**src/rtl/ccr_unit.sv**
```systemverilog
// Condition-code register stage behind the EX-stage ALU.
// Holds {N,C,Z}, resolves JZ/JN/JC and keeps a small LIFO of flag sets for interrupt nesting.
module ccr_unit #(
  parameter int FLAG_W     = 3,
  parameter int SAVE_DEPTH = 2,
  parameter int CNT_W      = 2
) (
  input  logic              clk,
  input  logic              rst,
  input  logic [FLAG_W-1:0] alu_flags,
  input  logic [FLAG_W-1:0] flag_we,
  input  logic              stall,
  input  logic              flush,
  input  logic [1:0]        jmp_cond,
  input  logic              int_save,
  input  logic              rti_restore,
  output logic [FLAG_W-1:0] ccr,
  output logic              branch_taken,
  output logic [CNT_W-1:0]  save_count,
  output logic              err
);

  localparam int ZERO_B  = 0;
  localparam int CARRY_B = 1;
  localparam int NEG_B   = 2;

  typedef enum logic [1:0] {
    JMP_NONE = 2'b00,
    JMP_Z    = 2'b01,
    JMP_N    = 2'b10,
    JMP_C    = 2'b11
  } jmp_e;

  logic [FLAG_W-1:0] ccr_q, ccr_d;
  logic [CNT_W-1:0]  cnt_q, cnt_d;
  logic              err_q, err_d;
  logic [FLAG_W-1:0] stack_q [SAVE_DEPTH];

  logic [FLAG_W-1:0] test_mask;
  logic [FLAG_W-1:0] nxt;
  logic [FLAG_W-1:0] top;
  logic              push;

  // One-hot selector of the flag the current jump tests.
  always_comb begin
    test_mask = '0;
    unique case (jmp_e'(jmp_cond))
      JMP_Z:   test_mask[ZERO_B]  = 1'b1;
      JMP_N:   test_mask[NEG_B]   = 1'b1;
      JMP_C:   test_mask[CARRY_B] = 1'b1;
      default: test_mask = '0;
    endcase
  end

  // No alu_flags bypass: the decision only sees registered flags.
  assign branch_taken = (|(ccr_q & test_mask)) && !flush;

  // A taken jump clears its tested flag, overriding any write to that bit.
  assign nxt = ((flag_we & alu_flags) | (~flag_we & ccr_q))
             & ~(branch_taken ? test_mask : '0);

  always_comb begin
    top = '0;
    for (int i = 0; i < SAVE_DEPTH; i++) begin
      if (cnt_q == CNT_W'(i + 1)) top = stack_q[i];
    end
  end

  // NOTE: every signal assigned here gets a default first, so no latch is inferred.
  always_comb begin
    ccr_d = ccr_q;
    cnt_d = cnt_q;
    err_d = err_q;
    push  = 1'b0;
    if (!stall && !flush) begin
      if (rti_restore) begin
        if (cnt_q != '0) begin
          ccr_d = top;
          cnt_d = cnt_q - CNT_W'(1);
        end else begin
          ccr_d = nxt;
          err_d = 1'b1;
        end
        if (int_save) err_d = 1'b1;
      end else if (int_save) begin
        ccr_d = nxt;
        if (cnt_q < CNT_W'(SAVE_DEPTH)) begin
          push  = 1'b1;
          cnt_d = cnt_q + CNT_W'(1);
        end else begin
          err_d = 1'b1;
        end
      end else begin
        ccr_d = nxt;
      end
    end
  end

  // NOTE: sequential state uses non-blocking assignments so all registers update together.
  always_ff @(posedge clk or posedge rst) begin
    if (rst) begin
      ccr_q <= '0;
      cnt_q <= '0;
      err_q <= 1'b0;
    end else begin
      ccr_q <= ccr_d;
      cnt_q <= cnt_d;
      err_q <= err_d;
    end
  end

  // NOTE: the save stack is tiny and must read back as zero after reset, so it is reset like any register.
  always_ff @(posedge clk or posedge rst) begin
    if (rst) begin
      for (int i = 0; i < SAVE_DEPTH; i++) stack_q[i] <= '0;
    end else begin
      for (int i = 0; i < SAVE_DEPTH; i++) begin
        if (push && cnt_q == CNT_W'(i)) stack_q[i] <= nxt;
      end
    end
  end

  assign ccr        = ccr_q;
  assign save_count = cnt_q;
  assign err        = err_q;

endmodule

```
**config.mk**
```make
export PLATFORM = asap7
export DESIGN_NAME = ccr_unit
export DESIGN_NICKNAME = d
export VERILOG_FILES = /design/src/rtl/ccr_unit.sv
export SDC_FILE = /design/constraint.sdc
export NUM_CORES = 1
export LEC_CHECK = 0
export BUFFER_PORTS_ARGS = -buffer_cell BUFx2_ASAP7_75t_R
export CAP_MARGIN = 20
export CORE_ASPECT_RATIO = 1.2
export CORE_MARGIN = 0.75
export CORE_UTILIZATION = 47
export CORNER = WC
export CTS_CLUSTER_DIAMETER = 5
export DETAILED_ROUTE_END_ITERATION = 10
export PLACE_DENSITY = 0.78
export RECOVER_POWER = 100
export SKIP_CTS_REPAIR_TIMING = 1
export SLEW_MARGIN = 20
export SYNTH_ARGS = -nofsm -noshare
export SYNTH_HDL_FRONTEND = slang
export SYNTH_SLANG_ARGS = --single-unit
```
**constraint.sdc**
```tcl
# times in ps, capacitances in fF
create_clock -name clk -period 300 [get_ports clk]
set_input_delay 15 -clock clk [delete_from_list [all_inputs] [get_ports clk]]
set_output_delay 15 -clock clk [all_outputs]
set_load 2 [all_outputs]
```
* After elaboration in Yosys (flattened, before gate mapping) *
Index checks and enable logic that the tools add are counted.

cells by class
  add/subtract/negate cells = 2
  magnitude comparators = 1
  equality and inequality tests = 8
  multiplexer cells = 21
  bitwise gates (word level) = 7
  reductions and logical operators = 13

operators with widths
  cell                                                    count
  2-to-1 mux 3 bit                                        5
  bitwise AND 3 bit                                       4
  2-to-1 mux 1 bit                                        12
  2-to-1 mux 2 bit                                        4
  AND reduction 4 bit                                     2
  equality test 2 bit (second input constant)             3
  inverter 3 bit                                          2
  nonzero test 2 bit                                      3
  equality test 2 x 1 -> 1 bit (second input constant)    2
  logical AND 1 bit                                       4
  inequality test 2 bit (second input constant)           2
  OR 3 bit                                                1
  OR reduction 3 bit                                      1
  adder 2 x 1 -> 2 bit (second input constant)            1
  zero test 1 bit                                         2
  zero test 2 bit                                         1
  less-than comparator 2 bit (second input constant)      1
  inequality test 2 x 1 -> 1 bit (second input constant)  1
  subtractor 2 x 1 -> 2 bit (second input constant)       1

storage, ports and cells
  flip-flop bits (word level) = 12
  bits of input ports = 14
  output and inout port bits = 7
  logic and storage cells = 57

* Depth between registers and ports, before layout *
Gate-level depths: netlist of the first run.

  depth in word-level cells = 10
  mapped depth = 6
  depth with buffers taken out = 4

* Worst setup path after synthesis of the first run *
OpenSTA, ideal clock, no wires.

  path kind = register to register
  start = register cnt_q[1] (netlist: save_count[1])
  end = register stack_q[1] in the netlist's numbering
  setup time = 34.0 ps
  arrival time = 293.8 ps
  data required time = 266.0 ps
  path slack = -27.8 ps
  stages on the path, launching flop included = 7
  path buffers = 2
  clock period less this slack = 327.8 ps
  path through = DFFASRHQNx1 > BUFx3 > INVx1 > OR5x1 > BUFx3 > NAND2x1 > OA21x2

between the ends
  word-level cells in the longest chain between the ends = 6
  elaborated cells between the ends (all ways) = 7
  classes of those cells = 1 x order compare; 1 x eq/ne; 4 x mux; 1 x reduce/logical

RTL lines
  element                          line  RTL
  from (decl)                      35    logic [CNT_W-1:0] cnt_q, cnt_d;
  from (signal assigned)           107   cnt_q <= cnt_d;
  less-than comparator 2 bit       87    if (cnt_q < CNT_W'(SAVE_DEPTH)) begin
  2-to-1 mux 1 bit                 87
  2-to-1 mux 1 bit                 85    end else if (int_save) begin
  2-to-1 mux 1 bit                 76    if (rti_restore) begin
  2-to-1 mux 1 bit                 75    if (!stall && !flush) begin
  logical AND 1 bit (*)            118   if (push && cnt_q == CNT_W'(i)) stack_q[i] <= nxt;
  to (signal, indexed assignment)  118
  to (decl)                        37    logic [FLAG_W-1:0] stack_q [SAVE_DEPTH];

Every way passes the cells marked *; elsewhere a longest branch is shown, timed or not.
A chain may end at the register's enable or synchronous reset.

* Final worst setup path of the first run *
  start = register ccr_q[0] (netlist: ccr[0])
  end = output port branch_taken

between the ends
  word-level cells in the longest chain between the ends = 3

RTL lines
  element                 line  RTL
  from (decl)             34    logic [FLAG_W-1:0] ccr_q, ccr_d;
  from (signal assigned)  106   ccr_q <= ccr_d;
  bitwise AND 3 bit       56    assign branch_taken = (|(ccr_q & test_mask)) && !flush;
  OR reduction 3 bit      56
  logical AND 1 bit       56
  to (decl)               18    output logic branch_taken,

No other way between the ends.

==> results summary, run 1 <==
The category of cells accounting for the largest share of critical-path delay is flip-flops. The die area is 40.3 µm². The count of pins on the block boundary came out at 21.

The reported net switching power came out at 0.0367 mW. TritonCTS built the clock tree. The worst setup path is of the reg -> out kind.

The post-route setup TNS is -264 ps. The clock sink total is 12. The via count came out at 910. The mean instance size in the synthesized netlist came out at 0.133 µm². The reported leakage power is 177 nW. The signed area change from the synthesized netlist to the final layout came out at 45.4%. The maximum count of clock buffers along a single path came out at 2. After synthesis, the cell types taking the most area are DFFASRHQNx1_ASAP7_75t_R 41%, NAND2x1_ASAP7_75t_R 9.5%, OA21x2_ASAP7_75t_R 8.3%.

The count of unresolved DRC violations after routing came out at 0. The detailed placer's ending HPWL came out at 178 µm. The effective utilization at floorplan is 49.1%. The checks that failed: setup timing. The core region is 22.4 µm². The clock share of power came out at 25.7%. The worst-case IR drop observed on VDD is 0.00326 V. The critical path endpoint category is an output pin.

The biggest area contributor in the post-synthesis netlist is DFFASRHQNx1_ASAP7_75t_R. The power share of the combinational group is 38.5%. The routed wire length is 240 µm.

For the worst setup path, the data required time is 285 ps. The measured slew at the worst slew-check pin came out at 157 ps. The root buffer selected by CTS is BUFx2_ASAP7_75t_R. The count of endpoints failing setup in the final report is 12. The minimum clock period is 331 ps. The most used flip-flop cell after synthesis is DFFASRHQNx1_ASAP7_75t_R. The wire length of the first global-routing pass came out at 367 µm. The run finished, with violations left. The number of nets in the layout is 147. The buffering stage count on the worst path with inverters included came out at 2. The global-route usage over all layers is 7.66%. The most numerous cell type found on the critical path is BUFx3_ASAP7_75t_R. The routed design uses 18 µm of M4 wire. In this run the core area contains 19 standard-cell rows. The post-synthesis cell type count is 22. The share of the synthesized area in the top cell type came out at 41.3%. Of all flip-flops after synthesis, the portion carrying an async set or reset was 100%.

The tool flagged a number of max-cap violations equal to 0. The routed length on M2 came out at 75 µm. The number of hold violations in the final report is 0. The internal cell power is 0.0793 mW. The smallest setup slack after layout is -30.7 ps. In the post-synthesis netlist, the cell with the most instances is INVx1_ASAP7_75t_R.

The number of port buffers is 20. The number of routed nets with antenna violations came out at 0. The largest incremental delay on the critical path is 102 ps. Measured along the y axis, the die boundary spans 6.80 µm. The number of vias per cell came out at 5.35. The final core utilization is 71.4%. The TritonCTS buffer count came out at 3.

The routed length per instance came out at 1.41 µm. The clock transition time at the flip-flop clock pins of the worst setup and hold paths came out at 37 ps. The startpoint class of the critical path is a flip-flop. The largest clock skew in the final design is 4.04 ps. The maximum fanout encountered on the critical timing path came out at 2. The switching portion of total power came out at 31.6%.

The post-route clock period utilization is 110%. The setup check on the worst reg-to-reg path leaves a slack of -30 ps. The maximum number of pins on one net before global-route repair came out at 13.

The number of instances in the synthesized netlist came out at 83. The via count of the first global-routing pass is 917. The congestion estimate from routability-driven global placement came to 0.468. The worst pin sits at a relative slew slack of 50.8%. Cells with a size suffix above 1 make up 51.5% of the layout. The number of H-tree levels came out at 1.

The register bit total from synthesis is 12. The count of synthesis-stage warnings from yosys came out at 1. The path class of the tightest hold or removal check is in -> async. The clock latency of the later-clocked register in the worst-skew pair came out at 62 ps. The data arrival time of the critical path is 316 ps. The power density over the cells came out at 7250 nW/µm². The detailed router finished its first iteration with 8 violations. The largest individual stage delay along the critical path comes from the cell DFFASRHQNx1_ASAP7_75t_R. The worst hold-check slack is 10.3 ps. The final max-slew violation count was 0.

The post-route cell area came out at 16.0 µm². The die outline width came out at 5.92 µm. The routed design uses 134 µm of M3 wire. The upper clock frequency limit came out at 3020 MHz.

The number of inserted filler cells in the final layout came out at 120. The first-pass detailed-route iteration total is 4. The placement-stage cell area came out at 14.4 µm². The power share of the sequential group came out at 35.7%.

The sequential fraction of the synthesis area is 41.3%. 0 antenna diodes ended up in the layout. Summing every instance area after synthesis gives 11.0 µm². In the synthesized netlist, the cells that appear most often are 13 x INVx1_ASAP7_75t_R, 12 x DFFASRHQNx1_ASAP7_75t_R, 12 x NAND2x1_ASAP7_75t_R.

Setup repair after global routing could not meet its margin everywhere. The remaining global-route overflow came out at 0. Walking the worst path, the cells encountered are BUFx3 -> AO21x1 -> OA21x2 -> NOR2x1 -> BUFx3.
## stage by stage
stage	worst slack [ps]	power, mW	instances
after floorplan	-11.8	0.0685	94
after global routing	-43.8	0.120	170
after global placement	-20.9	0.0779	157
after detailed placement	-25.1	0.0784	157
final	-30.7	0.116	170
after CTS	-41.0	0.107	161
## final cells by class
type | count | area [µm²] | share of cell area (%)
flip-flops and latches | 12 | 4.55 | 28.4
inverters | 13 | 0.656 | 4.09
clock buffers | 4 | 0.394 | 2.46
tie cells | 12 | 0.525 | 3.28
repair buffers | 40 | 3.30 | 20.6
multi-input cells | 51 | 5.50 | 34.3
well taps | 38 | 1.11 | 6.92
## sequential cells by signal (all words and copies together) (netlist names)
name / cells
ccr: 3
err: 1
save_count: 2
stack_q: 6
## final timing paths
path,startpoint,to,cells past startpoint
min reg2reg,err,err,1
min in group clk,rti_restore,save_count[1],3
max reg2reg,save_count[1],stack_q[4],4
min,rst,ccr[2],3
max,ccr[0],branch_taken,5
max in group asynchronous,rst,stack_q[3],3
## kinds of logic (layout without fill, tap and decap cells)
group                  after synthesis  after routing  share of synthesized area, %
AO/OA/AOI/OAI                       26             26                          27.6
buffers and inverters               19             57                          10.2
flip-flops                          12             12                          41.3
other                                1             12                         0.397
AND/OR/NAND/NOR                     25             25                          20.5
## layer usage
layer / global-route usage [%] / vias to the layer above / part of all wire (%)
M2: 13.7 / 486 / 31
M7: 0 / - / 0
M5: 4.50 / 0 / 5.0
M3: 17.0 / 40 / 56
M6: 0 / 0 / 0
M1: - / 368 / -
M4: 2.46 / 16 / 7.5
## power by group through the flow
stage	Sequential, mW	Combinational [mW]	Clock (mW)
floorplan	0.0423	0.0262	0
global placement	0.0427	0.0352	0
detailed placement	0.0428	0.0356	0
CTS	0.0419	0.0358	0.0298
global route	0.0418	0.0471	0.0316
finish	0.0415	0.0448	0.0299
## tightest hold or removal path, delay by kind of cell
kind	cells	cell delay (ps)
buffers and inverters	3	113
## cell usage in the layout, fill, tap and decap left out, drive strengths merged
cell type,count
OAI22,3
OR5,1
AND3,1
AO221,1
NOR2,3
INV,13
TIEHI,12
OA211,2
OR3,2
OR4,3
OAI21,2
NAND2,12
AND2,2
AO222,3
OR2,1
AOI21,1
OA21,9
DFFASRHQN,12
BUF,44
AO21,5
Power figures use the tool's default switching activity.
==> run 2, diff against run 1 <==
Settings changed: CORE_ASPECT_RATIO 1.2 to 0.7, SETUP_SLACK_MARGIN set to 2.0.
==> run 2 against run 1 <==
The run still ends with setup timing unresolved. Die area rose by 0.46%. First-iteration DRC count rose by 130%. Routed wire length fell by 4.2%. Cell area fell by 2.3%. Maximum frequency fell by 0.95%. Worst hold slack improved by 4.8 ps. Sequential power rose by 1%. Setup slack got worse by 3.2 ps. Cell count fell by 7.6%.
==> results summary, run 2 (synthesis results as in run 1) <==
Dividing the final minimum period by the clock period gives 111%. Global routing finished with a remaining overflow of 0. The run finished, with violations left. The routed wire length is 230 µm. Pin placement for this block handled 21 I/O pins. The clock sink total came out at 12. STA classifies the critical path startpoint as a flip-flop.

The number of H-tree levels came out at 1. The reported leakage power came out at 179 nW. The count of endpoints failing setup in the final report came out at 14. The signed area change from the synthesized netlist to the final layout is 42.1%.

The number of rows created at floorplan is 14. The maximum fanout encountered on the critical timing path is 3. The wire length of the first global-routing pass came out at 370 µm.

The register with the most flip-flops is stack_q. Clock-pin slew was measured on the worst setup and hold paths at 34 ps. The TritonCTS buffer count came out at 3. The most frequent standard cell in the layout excluding fill and tap cells is BUFx2_ASAP7_75t_R. The count of maximum capacitance violations is 0. The required time of the critical path is 285 ps. For the worst-skew pair, the clock arrives at the later sink with an insertion delay of 60 ps.

In this run the horizontal extent of the chip is 7.29 µm. The total design power came out at 0.114 mW. The first-pass detailed-route iteration total is 2.

TritonCTS built the clock tree. The number of nets in the layout is 144. The maximum count of clock buffers along a single path came out at 2. The number of port buffers is 20. The die covers 40.5 µm². The number of routed nets with antenna violations is 0. Wire segments on M3 add up to 111 µm in the final route. The root buffer cell chosen for the clock tree is BUFx2_ASAP7_75t_R. The final antenna diode count came out at 0. The data arrival time of the critical path came out at 319 ps.

Summing all non-filler instances in the final layout gives an area of 15.7 µm². After detailed routing, the number of vias per cell comes to 5.92. The via count of the first global-routing pass is 887.

The final max-slew violation count came to 0. The placement-stage cell area is 14.1 µm². The core area is 21.8 µm².

The critical path endpoint category is an output pin. Setup repair after global routing could not meet its margin everywhere. The number of hold violations in the final report was 0. The maximum number of pins on one net before global-route repair is 13. The flip-flop count of the largest register, all copies and words added came out at 6. The floorplan die height is 5.55 µm. Once detailed placement completed, the half-perimeter wirelength came to 173 µm. Dividing total power by cell area gives a power density of 7280 nW/µm².

The number of placed instances, taps included, is 146. The class of the most critical hold timing path is in -> async. After detailed routing, the M4 layer carries 29 µm of wire. The routed length on M2 is 81 µm. Of the cells placed in the final design, the portion with a size suffix greater than 1 is 49.6%.

The smallest setup slack after layout is -33.8 ps. The measured slew at the worst slew-check pin came out at 161 ps. The congestion estimate from routability-driven global placement came to 0.495. The minimum clock period came out at 334 ps.

After the flow finishes, the layout carries non-filler instances totaling 157. The effective utilization at floorplan came out at 50.5%. VDD sags by at most 0.00393 V. The routed length per instance is 1.46 µm. The upper clock frequency limit came out at 3000 MHz.

The final reports fail on setup timing. In this run the tightest slew margin relative to its limit is 49.8%. In the layout the commonest cells are 27 x BUFx2_ASAP7_75t_R, 12 x DFFASRHQNx1_ASAP7_75t_R, 12 x TIEHIx1_ASAP7_75t_R. The via count is 930. The largest clock skew in the final design is 3.98 ps. The count of unresolved DRC violations after routing is 0. The class of the most critical setup path is reg -> out.

For this run, the total global-route usage over all layers was measured as 7.60%. The starting DRC count in detailed routing is 18.
[run 2: cell types whose count changed in the layout (fill, tap and decap cells not counted)]
cell	change
BUFx4f_ASAP7_75t_R	-1
BUFx2_ASAP7_75t_R	-4
INVx2_ASAP7_75t_R	-1
INVx1_ASAP7_75t_R	+1
BUFx3_ASAP7_75t_R	-1
BUFx6f_ASAP7_75t_R	+3
[run 2: power breakdown]
| part | internal (mW) | switching (mW) |
|---|---|---|
| Combinational | 0.0240 | 0.0193 |
| Clock | 0.0167 | 0.0120 |
| Sequential | 0.0380 | 0.00381 |
[run 2: final cells by class]
cell class / count / area (µm²)
Clock buffer: 4 / 0.394
Fill cell: 112 / 6.18
Inverter: 13 / 0.642
Multi-Input combinational cell: 51 / 5.50
Sequential cell: 12 / 4.55
Tap cell: 28 / 0.816
Tie cell: 12 / 0.525
Timing Repair Buffer: 37 / 3.24
[run 2: metal layers]
layer | share of wire, % | GRT usage (%) | vias to the layer above
M7 | 0 | 0 | -
M6 | 0 | 0 | 0
M5 | 3.5 | 2.36 | 0
M4 | 13 | 3.43 | 13
M3 | 48 | 15.2 | 66
M2 | 35 | 16.3 | 489
M1 | - | - | 362
[run 2: final timing paths]
path,startpoint,end,slack [ps],cells after the start
max in group asynchronous,rst,stack_q[4],248,3
min,rst,save_count[0],15,3
min reg2reg,err,err,81,1
max,ccr[1],branch_taken,-34,5
min in group clk,rti_restore,save_count[1],23,3
max reg2reg,save_count[1],stack_q[5],-25,4
[run 2: stage by stage]
| step | setup WS (ps) | util [%] | TNS (ps) | hold slack [ps] |
|---|---|---|---|---|
| finish | -33.8 | 71.7 | -208 | 15.1 |
| global route | -44.5 | 71.7 | -310 | 16.0 |
| global placement | -16.4 | 64.4 | -131 | 64.2 |
| CTS | -41.5 | 66.2 | -272 | -12.8 |
| detailed placement | -20.6 | 64.4 | -160 | 62.3 |
| floorplan | -11.8 | - | -67.7 | 25.7 |
[run 2: worst max-delay path, stage by stage, from the launching register on]
cell	delay, ps
DFFASRHQNx1_ASAP7_75t_R	103
AND2x2_ASAP7_75t_R	41
AO21x1_ASAP7_75t_R	34
OA21x2_ASAP7_75t_R	38
NOR2x1_ASAP7_75t_R	15
BUFx3_ASAP7_75t_R	28
